--- config.mk ---
export PLATFORM = asap7
export DESIGN_NAME = data_mem_arbiter_flat
export DESIGN_NICKNAME = d
export VERILOG_FILES = /design/src/rtl/data_mem_arbiter_pkg.sv /design/src/rtl/data_mem_arbiter_if.sv /design/src/rtl/data_mem_arbiter_response.sv /design/src/rtl/data_mem_arbiter.sv /design/src/flat_wrapper.sv
export SDC_FILE = /design/constraint.sdc
export NUM_CORES = 1
export LEC_CHECK = 0
export BUFFER_PORTS_ARGS = -buffer_cell BUFx4_ASAP7_75t_R
export CORE_MARGIN = 2
export CORE_UTILIZATION = 45
export CORNER = WC
export CTS_CLUSTER_SIZE = 16
export DETAILED_ROUTE_END_ITERATION = 12
export GPL_ROUTABILITY_DRIVEN = 1
export GPL_TIMING_DRIVEN = 0
export HOLD_SLACK_MARGIN = 5.0
export PLACE_DENSITY = 0.79
export REMOVE_ABC_BUFFERS = 1
export SYNTH_ARGS = -nofsm -noshare
export SYNTH_HDL_FRONTEND = slang
export SYNTH_HIERARCHICAL = 1
export SYNTH_MINIMUM_KEEP_SIZE = 0
export SYNTH_SLANG_ARGS = --single-unit
--- constraint.sdc ---
# times in ps, capacitances in fF
create_clock -name clk -period 580 [get_ports clk]
set_input_delay 58 -clock clk [delete_from_list [all_inputs] [get_ports clk]]
set_output_delay 58 -clock clk [all_outputs]
set_load 2 [all_outputs]
--- src/rtl/data_mem_arbiter_pkg.sv ---
// rtl/data_mem_arbiter_pkg.sv - shared widths, port ids and range helper for the data memory arbiter
`ifndef DM_ARB_DEFINES
`define DM_ARB_DEFINES
`define DM_DATA_W 16
`define DM_ADDR_W 16
`endif

package data_mem_arbiter_pkg;

  typedef enum logic {
    PORT_CPU = 1'b0,
    PORT_DMA = 1'b1
  } port_e;

  localparam int DATA_W                  = `DM_DATA_W;
  localparam int ADDR_W                  = `DM_ADDR_W;
  localparam int DEFAULT_MAX_CPU_BURST   = 4;
  localparam int DEFAULT_ADDR_DEPTH_BITS = 3;

  // Every bit above the backed depth must be zero.
  function automatic logic addr_in_range(input logic [ADDR_W-1:0] addr, input int depth_bits);
    return (addr >> depth_bits) == '0;
  endfunction

endpackage

--- src/rtl/data_mem_arbiter_if.sv ---
// rtl/data_mem_arbiter_if.sv - one requester port of the data memory arbiter
interface data_mem_arbiter_if;
  import data_mem_arbiter_pkg::*;

  logic              req;
  logic              we;
  logic [ADDR_W-1:0] addr;
  logic [DATA_W-1:0] wdata;
  logic              gnt;
  logic              rvalid;
  logic [DATA_W-1:0] rdata;
  logic              err;

  modport master (
    output req, we, addr, wdata,
    input  gnt, rvalid, rdata, err
  );

  modport slave (
    input  req, we, addr, wdata,
    output gnt, rvalid, rdata, err
  );

endinterface

--- src/rtl/data_mem_arbiter_response.sv ---
// rtl/data_mem_arbiter_response.sv - per-port registered read response and error flag
module dm_arb_response
  import data_mem_arbiter_pkg::*;
(
  input  logic              clk,
  input  logic              rst_n,
  input  logic              granted,
  input  logic              we,
  input  logic              in_range,
  input  logic [DATA_W-1:0] mem_read_data,
  output logic              rvalid,
  output logic [DATA_W-1:0] rdata,
  output logic              err
);

  always_ff @(posedge clk or negedge rst_n) begin
    if (!rst_n) begin
      rvalid <= 1'b0;
      rdata  <= '0;
      err    <= 1'b0;
    end else begin
      rvalid <= granted & ~we;
      err    <= granted & ~in_range;
      // rdata only moves on this port's own reads so it holds across the other port's traffic.
      if (granted && !we) begin
        rdata <= in_range ? mem_read_data : '0;
      end
    end
  end

endmodule

--- src/rtl/data_mem_arbiter.sv ---
// rtl/data_mem_arbiter.sv - CPU-priority arbiter for the 8x16 data memory with DMA starvation guard
module data_mem_arbiter
  import data_mem_arbiter_pkg::*;
#(
  parameter int MAX_CPU_BURST   = DEFAULT_MAX_CPU_BURST,
  parameter int ADDR_DEPTH_BITS = DEFAULT_ADDR_DEPTH_BITS
) (
  input  logic                clk,
  input  logic                rst_n,
  data_mem_arbiter_if.slave   p0,
  data_mem_arbiter_if.slave   p1,
  output logic [ADDR_W-1:0]   mem_access_addr,
  output logic [DATA_W-1:0]   mem_write_data,
  output logic                mem_write_en,
  output logic                mem_read,
  input  logic [DATA_W-1:0]   mem_read_data
);

  localparam logic [3:0] BURST_LIMIT = 4'(MAX_CPU_BURST);

  logic [3:0]        starve_cnt;
  port_e             last_owner;
  logic              p0_win;
  logic              p1_win;
  logic              sel_we;
  logic              in_range;
  logic [ADDR_W-1:0] sel_addr;
  logic [DATA_W-1:0] sel_wdata;

  // Grants are held low while in reset so nothing reaches the memory pins.
  always_comb begin
    p0_win = 1'b0;
    p1_win = 1'b0;
    if (rst_n) begin
      if (p1.req && (starve_cnt == BURST_LIMIT || !p0.req)) begin
        p1_win = 1'b1;
      end else if (p0.req) begin
        p0_win = 1'b1;
      end
    end
  end

  always_comb begin
    sel_addr  = '0;
    sel_wdata = '0;
    sel_we    = 1'b0;
    if (p1_win) begin
      sel_addr  = p1.addr;
      sel_wdata = p1.wdata;
      sel_we    = p1.we;
    end else if (p0_win) begin
      sel_addr  = p0.addr;
      sel_wdata = p0.wdata;
      sel_we    = p0.we;
    end
  end

  assign in_range        = addr_in_range(sel_addr, ADDR_DEPTH_BITS);
  assign p0.gnt          = p0_win;
  assign p1.gnt          = p1_win;
  assign mem_access_addr = sel_addr;
  assign mem_write_data  = sel_wdata;
  assign mem_write_en    = (p0_win | p1_win) & sel_we & in_range;
  assign mem_read        = (p0_win | p1_win) & ~sel_we;

  always_ff @(posedge clk or negedge rst_n) begin
    if (!rst_n) begin
      starve_cnt <= 4'd0;
      last_owner <= PORT_CPU;
    end else begin
      if (p1_win || !p1.req) begin
        starve_cnt <= 4'd0;
      end else if (p0_win && starve_cnt != BURST_LIMIT) begin
        starve_cnt <= starve_cnt + 4'd1;
      end
      if (p1_win) begin
        last_owner <= PORT_DMA;
      end else if (p0_win) begin
        last_owner <= PORT_CPU;
      end
    end
  end

  dm_arb_response u_resp_p0 (
    .clk           (clk),
    .rst_n         (rst_n),
    .granted       (p0_win),
    .we            (p0.we),
    .in_range      (in_range),
    .mem_read_data (mem_read_data),
    .rvalid        (p0.rvalid),
    .rdata         (p0.rdata),
    .err           (p0.err)
  );

  dm_arb_response u_resp_p1 (
    .clk           (clk),
    .rst_n         (rst_n),
    .granted       (p1_win),
    .we            (p1.we),
    .in_range      (in_range),
    .mem_read_data (mem_read_data),
    .rvalid        (p1.rvalid),
    .rdata         (p1.rdata),
    .err           (p1.err)
  );

  a_one_gnt: assert property (@(posedge clk) disable iff (!rst_n) !(p0_win && p1_win));
  a_p0_owner: assert property (@(posedge clk) disable iff (!rst_n) p0.rvalid |-> last_owner == PORT_CPU);
  a_p1_owner: assert property (@(posedge clk) disable iff (!rst_n) p1.rvalid |-> last_owner == PORT_DMA);

endmodule

--- src/flat_wrapper.sv ---
// flat-port wrapper written by rule: the top's interface ports become plain ports
module data_mem_arbiter_flat import data_mem_arbiter_pkg::*;
#(
  parameter int MAX_CPU_BURST   = DEFAULT_MAX_CPU_BURST,
  parameter int ADDR_DEPTH_BITS = DEFAULT_ADDR_DEPTH_BITS
)
  (clk, rst_n, mem_access_addr, mem_write_data, mem_write_en, mem_read, mem_read_data, p0_req, p0_we, p0_addr, p0_wdata, p0_gnt, p0_rvalid, p0_rdata, p0_err, p1_req, p1_we, p1_addr, p1_wdata, p1_gnt, p1_rvalid, p1_rdata, p1_err);
  data_mem_arbiter_if p0_i ();
  data_mem_arbiter_if p1_i ();
  input  logic clk;
  input  logic rst_n;
  output logic [ADDR_W-1:0] mem_access_addr;
  output logic [DATA_W-1:0] mem_write_data;
  output logic mem_write_en;
  output logic mem_read;
  input  logic [DATA_W-1:0] mem_read_data;
  input wire logic [$bits(p0_i.req)-1:0] p0_req;
  input wire logic [$bits(p0_i.we)-1:0] p0_we;
  input wire logic [$bits(p0_i.addr)-1:0] p0_addr;
  input wire logic [$bits(p0_i.wdata)-1:0] p0_wdata;
  output wire logic [$bits(p0_i.gnt)-1:0] p0_gnt;
  output wire logic [$bits(p0_i.rvalid)-1:0] p0_rvalid;
  output wire logic [$bits(p0_i.rdata)-1:0] p0_rdata;
  output wire logic [$bits(p0_i.err)-1:0] p0_err;
  input wire logic [$bits(p1_i.req)-1:0] p1_req;
  input wire logic [$bits(p1_i.we)-1:0] p1_we;
  input wire logic [$bits(p1_i.addr)-1:0] p1_addr;
  input wire logic [$bits(p1_i.wdata)-1:0] p1_wdata;
  output wire logic [$bits(p1_i.gnt)-1:0] p1_gnt;
  output wire logic [$bits(p1_i.rvalid)-1:0] p1_rvalid;
  output wire logic [$bits(p1_i.rdata)-1:0] p1_rdata;
  output wire logic [$bits(p1_i.err)-1:0] p1_err;
  assign p0_i.req = p0_req;
  assign p0_i.we = p0_we;
  assign p0_i.addr = p0_addr;
  assign p0_i.wdata = p0_wdata;
  assign p0_gnt = p0_i.gnt;
  assign p0_rvalid = p0_i.rvalid;
  assign p0_rdata = p0_i.rdata;
  assign p0_err = p0_i.err;
  assign p1_i.req = p1_req;
  assign p1_i.we = p1_we;
  assign p1_i.addr = p1_addr;
  assign p1_i.wdata = p1_wdata;
  assign p1_gnt = p1_i.gnt;
  assign p1_rvalid = p1_i.rvalid;
  assign p1_rdata = p1_i.rdata;
  assign p1_err = p1_i.err;
  data_mem_arbiter #(.MAX_CPU_BURST(MAX_CPU_BURST), .ADDR_DEPTH_BITS(ADDR_DEPTH_BITS)) u_core (.clk(clk), .rst_n(rst_n), .p0(p0_i), .p1(p1_i), .mem_access_addr(mem_access_addr), .mem_write_data(mem_write_data), .mem_write_en(mem_write_en), .mem_read(mem_read), .mem_read_data(mem_read_data));
endmodule
# [Word-level counts from Yosys, hierarchy flattened]
# Index checks and enable logic that the tools add are counted.
[classes] n_mux=14 addsub=1 n_bitwise=12 reduce_logical=12 n_eq_ne=2
[op_table] operator="two-way mux 16 bit" count=5
[op_table] operator="logical NOT 16 bit" count=1
[op_table] operator="two-way mux 4 bit" count=2
[op_table] operator="AND 1 bit" count=7
[op_table] operator="two-way mux 1 bit" count=7
[op_table] operator="adder 4 x 1 -> 4 bit, second input constant" count=1
[op_table] operator="equality test 4 x 3 -> 1 bit, second input constant" count=1
[op_table] operator="logical AND 1 bit" count=4
[op_table] operator="logical NOT 1 bit" count=4
[op_table] operator="inequality test 4 x 3 -> 1 bit, second input constant" count=1
[op_table] operator="NOT 1 bit" count=4
[op_table] operator="logical OR 1 bit" count=2
[op_table] operator="nonzero test 2 bit" count=1
[op_table] operator="bitwise OR 1 bit" count=1
[word_totals] elab_cells=48 ff_bits=40 output_inout_bits=72 in_bits=86

# [Depth between registers and ports, before layout]
# Gate-level depths: netlist (run 1).
[depth] word_depth=10 depth_mapped=11 ltp_nobuf=7

# [Cells and area by module]
# The synthesis (run 1) kept the hierarchy.
[modules_own_cells] module="dm_arb_response" seq_area_each_um2=6.823 instances=2 cells_each=80 area_each_um2=12.101
[modules_own_cells] module="data_mem_arbiter" seq_area_each_um2=1.516 instances=1 cells_each=219 area_each_um2=23.372

# [Least setup slack after synthesis (run 1)]
# No wires, ideal clock.
[synth_path] path_type="flip-flop to flip-flop" from="register u_core.starve_cnt[2]" to="register u_core.u_resp_p0.rdata[14]" setup_time_ps=34.0 synth_period_minus_slack_ps=577.0 setup_slack_ps=3.0 t_required_ps=546.0 path_buffers=3 arrival_time_ps=543.0 stages_incl_launch_ff=11 path_cell_list="DFFASRHQNx1 > INVx2 > BUFx3 > AO31x2 > AND4x1 > AND5x1 > AND3x1 > BUFx6f > BUFx4f > AND4x1 > AO21x2"
[synth_between] elab_chain_len=9 word_cells_on_any_way=12 cone_classes="eq/ne: 1; mux: 7; reduce/logical: 4"
[synth_rtl] element="from (decl)" line_no="data_mem_arbiter.sv:21" source="logic [3:0] starve_cnt;"
[synth_rtl] element="from (signal assigned)" line_no="data_mem_arbiter.sv:74" source="starve_cnt <= starve_cnt + 4'd1;"
[synth_rtl] element="equality test 4 x 3 -> 1 bit *" line_no="data_mem_arbiter.sv:35" source="if (p1.req && (starve_cnt == BURST_LIMIT || !p0.req)) begin"
[synth_rtl] element="logical OR 1 bit *" line_no="data_mem_arbiter.sv:35"
[synth_rtl] element="logical AND 1 bit *" line_no="data_mem_arbiter.sv:35"
[synth_rtl] element="two-way mux 1 bit" line_no="data_mem_arbiter.sv:35"
[synth_rtl] element="two-way mux 1 bit" line_no="data_mem_arbiter.sv:34" source="if (rst_n) begin"
[synth_rtl] element="two-way mux 16 bit" line_no="data_mem_arbiter.sv:51" source="end else if (p0_win) begin"
[synth_rtl] element="two-way mux 16 bit *" line_no="data_mem_arbiter.sv:47" source="if (p1_win) begin"
[synth_rtl] element="logical NOT 16 bit *" line_no="data_mem_arbiter_pkg.sv:22" source="return (addr >> depth_bits) == '0;"
[synth_rtl] element="named net u_core.in_range" line_no="data_mem_arbiter.sv:26" source="logic in_range;"
[synth_rtl] element="two-way mux 16 bit *" line_no="data_mem_arbiter_response.sv:26" source="rdata <= in_range ? mem_read_data : '0;"
[synth_rtl] element="to (signal assigned)" line_no="data_mem_arbiter_response.sv:26"
[synth_rtl] element="to (decl)" line_no="data_mem_arbiter_response.sv:12" source="output logic [DATA_W-1:0] rdata,"
# The timed path passes the listed nets; every way through them passes the cells marked *.
# A chain may end at the register's enable or synchronous reset.

# [Worst setup path in the final report (run 1)]
[layout_path] from="register u_core.starve_cnt[0]" to="output mem_write_en"
[layout_between] elab_chain_len=9 word_cells_on_any_way=15 cone_classes="eq/ne: 1; mux: 8; bitwise: 3; reduce/logical: 3"
[layout_rtl] element="equality test 4 x 3 -> 1 bit *" line_no="data_mem_arbiter.sv:35"
[layout_rtl] element="logical OR 1 bit *" line_no="data_mem_arbiter.sv:35"
[layout_rtl] element="logical AND 1 bit *" line_no="data_mem_arbiter.sv:35"
[layout_rtl] element="two-way mux 1 bit" line_no="data_mem_arbiter.sv:35"
[layout_rtl] element="two-way mux 1 bit" line_no="data_mem_arbiter.sv:34"
[layout_rtl] element="two-way mux 16 bit / two-way mux 1 bit (equally long branches)" line_no="data_mem_arbiter.sv:51"
[layout_rtl] element="two-way mux 16 bit / two-way mux 1 bit (equally long branches)" line_no="data_mem_arbiter.sv:47"
[layout_rtl] element="logical NOT 16 bit / AND 1 bit (equally long branches)" line_no="data_mem_arbiter_pkg.sv:22, data_mem_arbiter.sv:63"
[layout_rtl] element="AND 1 bit *" line_no="data_mem_arbiter.sv:63" source="assign mem_write_en = (p0_win | p1_win) & sel_we & in_range;"
[layout_rtl] element="to (decl)" line_no="flat_wrapper.sv:14" source="output logic mem_write_en;"
# Mark *: on every way between the ends. The rest lies on a longest branch, timed or not.

==> results of run 1 <==
-- power groups by stage --
stage          Sequential [mW]  Combinational, mW  Clock (mW)
2_1_floorplan           0.0417             0.0247           0
3_3_place_gp            0.0418             0.0548           0
3_5_place_dp            0.0419             0.0562           0
4_1_cts                 0.0403             0.0600      0.0373
5_1_grt                 0.0404             0.0648      0.0388
6_report                0.0403             0.0623      0.0369
-- critical path, stage by stage, from the launching register on --
cell         delay [ps]
DFFASRHQNx1         131
NAND2x2              53
BUFx6f               37
OR5x1                31
AND4x1               54
AND5x2               67
AND4x2               53
BUFx6f               27
-- worst min path at each step --
stage | start | to | slack [ps]
6_report | rst_n | u_core/u_resp_p0/rdata[0] | 4
3_5_place_dp | u_core/u_resp_p0/rdata[10] | u_core/u_resp_p0/rdata[10] | 102
5_1_grt | rst_n | u_core/u_resp_p0/rdata[0] | 8
4_1_cts | rst_n | u_core/u_resp_p0/rdata[14] | 18
3_3_place_gp | u_core/u_resp_p1/rdata[9] | u_core/u_resp_p1/rdata[9] | 102
2_1_floorplan | rst_n | u_core/starve_cnt[0] | 30
-- kinds of logic after synthesis --
family          count (synthesis)
buf+inv                       141
simple gates                  120
compound gates                 75
flops                          40
other cells                     3
-- area by class of cell --
type,count,area [sq um]
Fill cell,531,35.4
Multi-Input combinational cell,196,23.2
Timing Repair Buffer,193,19.7
Sequential cell,40,15.2
Inverter,84,3.88
Tap cell,74,2.16
Tie cell,40,1.75
Clock buffer,7,0.714
Clock inverter,1,0.0729
-- flip-flops by register name, summed over array words and instances (netlist names) --
| register | flops |
|---|---|
| u_core/u_resp_p0/rdata | 16 |
| u_core/u_resp_p1/rdata | 16 |
| u_core/starve_cnt | 4 |
| u_core/u_resp_p0/err | 1 |
| u_core/u_resp_p0/rvalid | 1 |
| u_core/u_resp_p1/err | 1 |
| u_core/u_resp_p1/rvalid | 1 |
-- layout by cell type, fill, tap and decap left out, types with 2 or more instances in the layout --
cell	count
OR4x1	22
NOR2x2	3
BUFx4	155
BUFx2	27
NAND2x1	5
AO32x1	20
AND3x1	2
OR5x1	12
AND4x1	48
NAND2x2	4
AO31x2	11
AND2x2	2
BUFx6f	13
INVx3	4
BUFx5	2
INVx1	78
TIEHIx1	40
AO21x1	11
AOI21x1	4
BUFx8	2
NOR2x1	2
NAND3x1	11
DFFASRHQNx1	40
OR3x1	4
AO21x2	24
-- repair_timing --
action	4_1_cts	5_1_grt
hold endpoints to repair	0	3
pin swaps	5	15
hold buffers	0	1
gates cloned	0	2
setup buffers	16	14
gates resized for setup	15	9
setup endpoints to repair	72	44
-- per-layer routing --
layer	GRT usage, %	vias to the layer above	routed length [um]
M6	0	0	0
M5	3.35	0	96
M7	0	-	0
M4	5.02	92	235
M2	16.6	2354	485
M1	-	1649	-
M3	15.7	445	697
-- cell usage after synthesis (4+ instances only) --
| master | n | area share [%] |
|---|---|---|
| AND4x1 | 48 | 10 |
| AO21x1 | 11 | 2.0 |
| AO21x2 | 24 | 5.1 |
| AO31x2 | 11 | 5.4 |
| AO32x1 | 20 | 4.9 |
| AOI21x1 | 4 | 0.98 |
| BUFx2 | 33 | 5.1 |
| BUFx3 | 5 | 0.92 |
| BUFx6f | 14 | 4.3 |
| DFFASRHQNx1 | 40 | 32 |
| INVx1 | 79 | 7.3 |
| NAND2x1 | 5 | 0.92 |
| NAND2x2 | 4 | 1.2 |
| NAND3x1 | 11 | 3.7 |
| NOR2x1 | 4 | 0.74 |
| OR3x1 | 4 | 0.74 |
| OR4x1 | 22 | 4.7 |
| OR5x1 | 12 | 2.9 |
-- stage by stage --
stage	cell area (sq um)	hold WS [ps]	utilization, %	cells
after floorplan	43.3	29.8	-	359
after global placement	61.5	102	60.3	590
after detailed placement	62.2	102	61.0	595
after CTS	64.8	18.3	63.6	619
after global routing	66.6	8.00	65.3	635
final	66.6	3.76	65.3	635
==> implementation parameters, run 1 <==
Parameter                              Value

Run status
  Run status ... finished with violations
  Failing checks ... setup timing

Routing
  Total routed wirelength ... 1520 um
  Number of detailed-route iterations in the first pass ... 4
  Number of vias in the routed layout ... 4540
  Vias per cell ... 7.15
  Number of routed nets with antenna violations ... 0
  1st-iter DRT viols ... 175
  Number of design rule violations left after detail routing ... 0
  Final routed wire length divided by cell count ... 2.39 um

Die
  Placeable Area ... 102 sq um
  DIE AREA ... 204 sq um
  Die Ht ... 14.3 um
  Die width ... 14.3 um
  Number of I/O pins ... 158
  Initial cell density of the core ... 46.7%
  Cell row count ... 37

Synth
  Dominant combinational cell family by area after synthesis ... simple AND/OR/NAND/NOR gates
  Proportion of synthesized chip area in sequential cells ... 31.9%
  Average footprint of a synthesized cell ... 0.126 sq um
  Adder-cell share of the synthesized area ... 0%
  Count of yosys warnings during synthesis ... 35
  Post-synthesis cell count ... 379
  XOR/XNOR share of the synthesized area ... 0%
  Main synth FF type ... DFFASRHQNx1
  Share of synthesized cell area in and, or, nand and nor gates ... 27.4%
  FF+latch count, synth ... 40
  Number of distinct library cell variants in the gate-level netlist after synthesis ... 34
  Compound-cell area share of the yosys netlist ... 20.1%
  Post-synthesis async set-or-reset flop share ... 100%
  Synthesized area ... 47.6 sq um

Pwr
  Internal power of the cells ... 0.0881 mW
  Power share of the sequential group ... 28.9%
  Final Total Pwr ... 0.139 mW
  Standby leakage power ... 910 nW
  Part of the power in the clock network ... 26.4%
  Portion of total power attributed to combinational logic ... 44.7%
  Worst-case vdd ir drop ... 1230 uV
  Net switching power ... 0.0505 mW
  Ratio of total power to cell area ... 2090 nW/um^2
  Sw frac ... 36.2%

Place
  Worst setup slack after placement ... -232 ps
  HPWL after detailed placement ... 1110 um
  Number of buffer cells added on primary ports ... 157
  GPL Wtd Cong ... 0.585

Clocking
  Reg clk slew, reported paths ... 57 ps
  Number of buffers added by the clock tree synthesis step ... 5
  Clock Sink Count ... 40
  H-tree depth ... 2
  Clock root buffer master ... BUFx2
  Buffer levels on the longest clock path ... 2
  CTS tree ... built
  Latest clock arrival within the worst-skew pair ... 78 ps

Critical path
  Critical path peak fanout ... 5
  Crit path to ... mem_write_en
  Crit path launch ... u_core/starve_cnt[0]
  Critical Path RT ... 522 ps
  Worst-case register-to-register setup slack ... 5 ps
  Reg-to-Reg End ... u_core/u_resp_p1/rdata[10]
  Crit start category ... flip-flop
  Arrival time reported for the critical path endpoint ... 534 ps
  Critical path type ... reg2out
  Worst Reg2Reg Path Length in Cells ... 9
  Startpoint of the lowest-slack register-to-register path ... u_core/starve_cnt[0]
  Kind of capture point of the worst setup path ... output port

Global routing
  First-pass GRT wire length ... 2230 um
  Total track usage ... 8.29%
  Pin count of the biggest net entering global routing ... 80
  Via count of the first global-routing pass ... 4095
  Residual overflow from global routing ... 0

Worst hold path
  Worst min path class ... in2async

Final layout
  Final #Nets ... 646
  # diodes ... 0
  Share of cells above drive strength 1 ... 46.2%
  Area growth, synth to finish ... 40.0%

Run
  Max capacitance violation total ... 0

STA
  Max Transition Viols Final ... 0
  Setup repair after global routing missed its margin ... true
  Final WS setup ... -12.2 ps
  Tightest Pin Transition ... 247 ps
  Total setup violations reported at the end of the flow ... 1
  Period utilisation layout ... 102%
  Max Clock Freq ... 1.69 GHz
  Sum Neg Setup Slack ... -12.2 ps
  Skew final ... 6.84 ps
  Max-slew headroom at the worst pin ... 22.7%
  Clock period minus final worst setup slack ... 592 ps
  Final hold vios ... 0
Power figures use the tool's default switching activity.
==> run 2, diff against run 1 <==
--- a/config.mk
+++ b/config.mk
@@ -6,15 +6,18 @@
 export NUM_CORES = 1
 export LEC_CHECK = 0
 export BUFFER_PORTS_ARGS = -buffer_cell BUFx4_ASAP7_75t_R
+export CELL_PAD_IN_SITES_DETAIL_PLACEMENT = 0
+export CELL_PAD_IN_SITES_GLOBAL_PLACEMENT = 1
+export CORE_ASPECT_RATIO = 1.1
 export CORE_MARGIN = 2
-export CORE_UTILIZATION = 45
+export CORE_UTILIZATION = 34
 export CORNER = WC
 export CTS_CLUSTER_SIZE = 16
 export DETAILED_ROUTE_END_ITERATION = 12
 export GPL_ROUTABILITY_DRIVEN = 1
 export GPL_TIMING_DRIVEN = 0
 export HOLD_SLACK_MARGIN = 5.0
-export PLACE_DENSITY = 0.79
+export PLACE_DENSITY_LB_ADDON = 0.1
 export REMOVE_ABC_BUFFERS = 1
 export SYNTH_ARGS = -nofsm -noshare
 export SYNTH_HDL_FRONTEND = slang
==> implementation parameters, run 2 (synthesized netlist as in run 1, its figures left out) <==
Parameter                              Value

Run status
  Run status ... finished with violations
  Failing checks ... setup timing

Routing
  Length of routed wiring on M2 ... 540 um (+11%)
  Number of design rule violations left after detail routing ... 0 (unchanged)
  Number of routed nets with antenna violations ... 0 (unchanged)
  Total length of routed M3 wires ... 738 um (+5.9%)
  M4 wire len ... 167 um (-29%)
  Vias per cell ... 6.73 (-5.9%)
  Number of detailed-route iterations in the first pass ... 3 (-1)
  Final routed wire length divided by cell count ... 2.44 um (+2.3%)
  Number of vias in the routed layout ... 4447 (-2.0%)
  1st-iter DRT viols ... 122 (-30%)
  Total routed wirelength ... 1610 um (+6.5%)

Global routing
  Residual overflow from global routing ... 0 (unchanged)
  First-pass GRT wire length ... 2420 um (+8.5%)
  Pin count of the biggest net entering global routing ... 80 (unchanged)
  Total track usage ... 7.70% (-0.59 points)
  Via count of the first global-routing pass ... 4209 (+2.8%)

Final layout
  # diodes ... 0 (unchanged)
  Top Registers ... u_core/u_resp_p0/rdata: 16 flops, u_core/u_resp_p1/rdata: 16 flops, u_core/starve_cnt: 4 flops
  Share of cells above drive strength 1 ... 47.3% (+1.1 points)
  Commonest cells after routing, fill and taps aside ... 157 x BUFx4, 78 x INVx1, 47 x AND4x1, 40 x DFFASRHQNx1, 40 x TIEHIx1
  Final instance area ... 69.1 sq um (+3.8%)
  Area growth, synth to finish ... 45.3%
  Final core area utilization ... 50.9% (-14 points)
  Most common cell after layout, fill and taps aside ... BUFx4
  Final #Nets ... 656 (+1.5%)

Run
  Max capacitance violation total ... 0 (unchanged)

Place
  Instance area after placement ... 62.8 sq um (+0.98%)
  GPL Wtd Cong ... 0.543 (-7.3%)
  HPWL after detailed placement ... 1150 um (+3.3%)
  Worst setup slack after placement ... -231 ps (+0.959 ps)
  Number of buffer cells added on primary ports ... 157 (unchanged)

Clocking
  Buffer levels on the longest clock path ... 2 (unchanged)
  Number of buffers added by the clock tree synthesis step ... 5 (unchanged)
  Reg clk slew, reported paths ... 37 ps (-20 ps)
  Clock root buffer master ... BUFx4
  H-tree depth ... 2 (unchanged)
  Latest clock arrival within the worst-skew pair ... 80 ps (+2 ps)
  Clock Sink Count ... 40 (unchanged)
  CTS tree ... built

STA
  Tightest Pin Transition ... 236 ps (-11.7 ps)
  Final hold vios ... 0 (unchanged)
  Max Transition Viols Final ... 0 (unchanged)
  Max-slew headroom at the worst pin ... 26.3% (+3.6 points)
  Total setup violations reported at the end of the flow ... 2 (+1)
  Sum Neg Setup Slack ... -7.83 ps (+4.41 ps)
  Skew final ... 3.83 ps (-3.01 ps)
  Max Clock Freq ... 1.71 GHz (+1.3%)
  Final WS setup ... -4.64 ps (+7.61 ps)
  Setup repair after global routing missed its margin ... true
  Min Hold Slack ... 23.4 ps (+19.7 ps)
  Period utilisation layout ... 101% (-1.3 points)
  Clock period minus final worst setup slack ... 585 ps (-7.61 ps)

Critical path
  Critical path peak fanout ... 5 (unchanged)
  Kind of capture point of the worst setup path ... output port
  Arrival time reported for the critical path endpoint ... 527 ps (-8 ps)
  Critical Path RT ... 522 ps (about the same)
  Crit start category ... flip-flop
  Critical path type ... reg2out

Pwr
  Standby leakage power ... 972 nW (+6.7%)
  Worst-case vdd ir drop ... 1890 uV (+54%)
  Ratio of total power to cell area ... 2150 nW/um^2 (+2.6%)

Die
  Cell row count ... 45 (+22%)
  Initial cell density of the core ... 35.0% (-12 points)
  Die width ... 15.3 um (+7.0%)
  Die Ht ... 16.4 um (+15%)
  Placeable Area ... 136 sq um (+33%)
  Number of I/O pins ... 158 (unchanged)
  DIE AREA ... 251 sq um (+23%)

Worst hold path
  Worst min path class ... in2async
==> run 2: cell types whose count changed in the layout (fill, tap and decap cells not counted), moves of 2 or more <==
| cell | delta |
|---|---|
| BUFx12f | +3 |
| BUFx2 | -9 |
| BUFx3 | +6 |
| BUFx4 | +2 |
| BUFx4f | +5 |
| BUFx6f | +3 |
==> run 2: worst max-delay path, cell delays in order, from the launching register on <==
cell	delay, ps
DFFASRHQNx1	125
NAND2x2	50
BUFx6f	37
OR5x1	30
AND4x1	55
AND5x2	63
AND4x2	56
BUFx6f	27
==> run 2: power breakdown <==
| part | internal, mW | leakage [nW] | switching (mW) |
|---|---|---|---|
| logic | 0.0342 | 882 | 0.0298 |
| clock network | 0.0218 | 15.9 | 0.0215 |
| registers | 0.0395 | 73.5 | 0.000869 |
| total | 0.0955 | 972 | 0.0522 |
==> run 2: final timing paths <==
path	from	slack, ps	cells after the start	endpoint
min	rst_n	23	2	u_core/u_resp_p1/rdata[11]
max reg2reg	u_core/starve_cnt[0]	16	10	u_core/u_resp_p1/rdata[9]
min reg2reg	u_core/u_resp_p1/rdata[10]	102	2	u_core/u_resp_p1/rdata[10]
min in group clk	mem_read_data[12]	34	3	u_core/u_resp_p1/rdata[12]
max in group asynchronous	rst_n	482	3	u_core/u_resp_p0/rdata[8]
max	u_core/starve_cnt[0]	-5	7	mem_write_en
==> run 2: area by class of cell <==
cell class / instances / area, sq um
Clock inverter: 1 / 0.0729
Tap cell: 90 / 2.62
Timing Repair Buffer: 203 / 21.6
Sequential cell: 40 / 15.2
Fill cell: 782 / 66.7
Tie cell: 40 / 1.75
Clock buffer: 7 / 0.860
Inverter: 84 / 3.86
Multi-Input combinational cell: 196 / 23.2
==> run 2: per-layer routing <==
metal | track usage (%) | share of wire, % | vias up
M7 | 0 | 0 | -
M6 | 0 | 0 | 0
M5 | 4.93 | 10 | 0
M4 | 3.52 | 10 | 109
M3 | 14.9 | 46 | 299
M2 | 14.6 | 33 | 2370
M1 | - | - | 1669
==> run 2: timing repair <==
item / in CTS / in global routing
endpoints found under the setup margin: 72 / 37
resized for setup: 32 / 4
pin swaps: 12 / 5
hold buffers: 0 / 1
endpoints found under the hold margin: 0 / 12
gates cloned: 3 / 0
setup buffers: 31 / 6
==> run 2: per-stage QoR <==
stage / power (mW) / std cells
after floorplan: 0.0665 / 359
after global placement: 0.0975 / 606
after detailed placement: 0.0988 / 612
after CTS: 0.148 / 653
after global routing: 0.155 / 661
final: 0.149 / 661
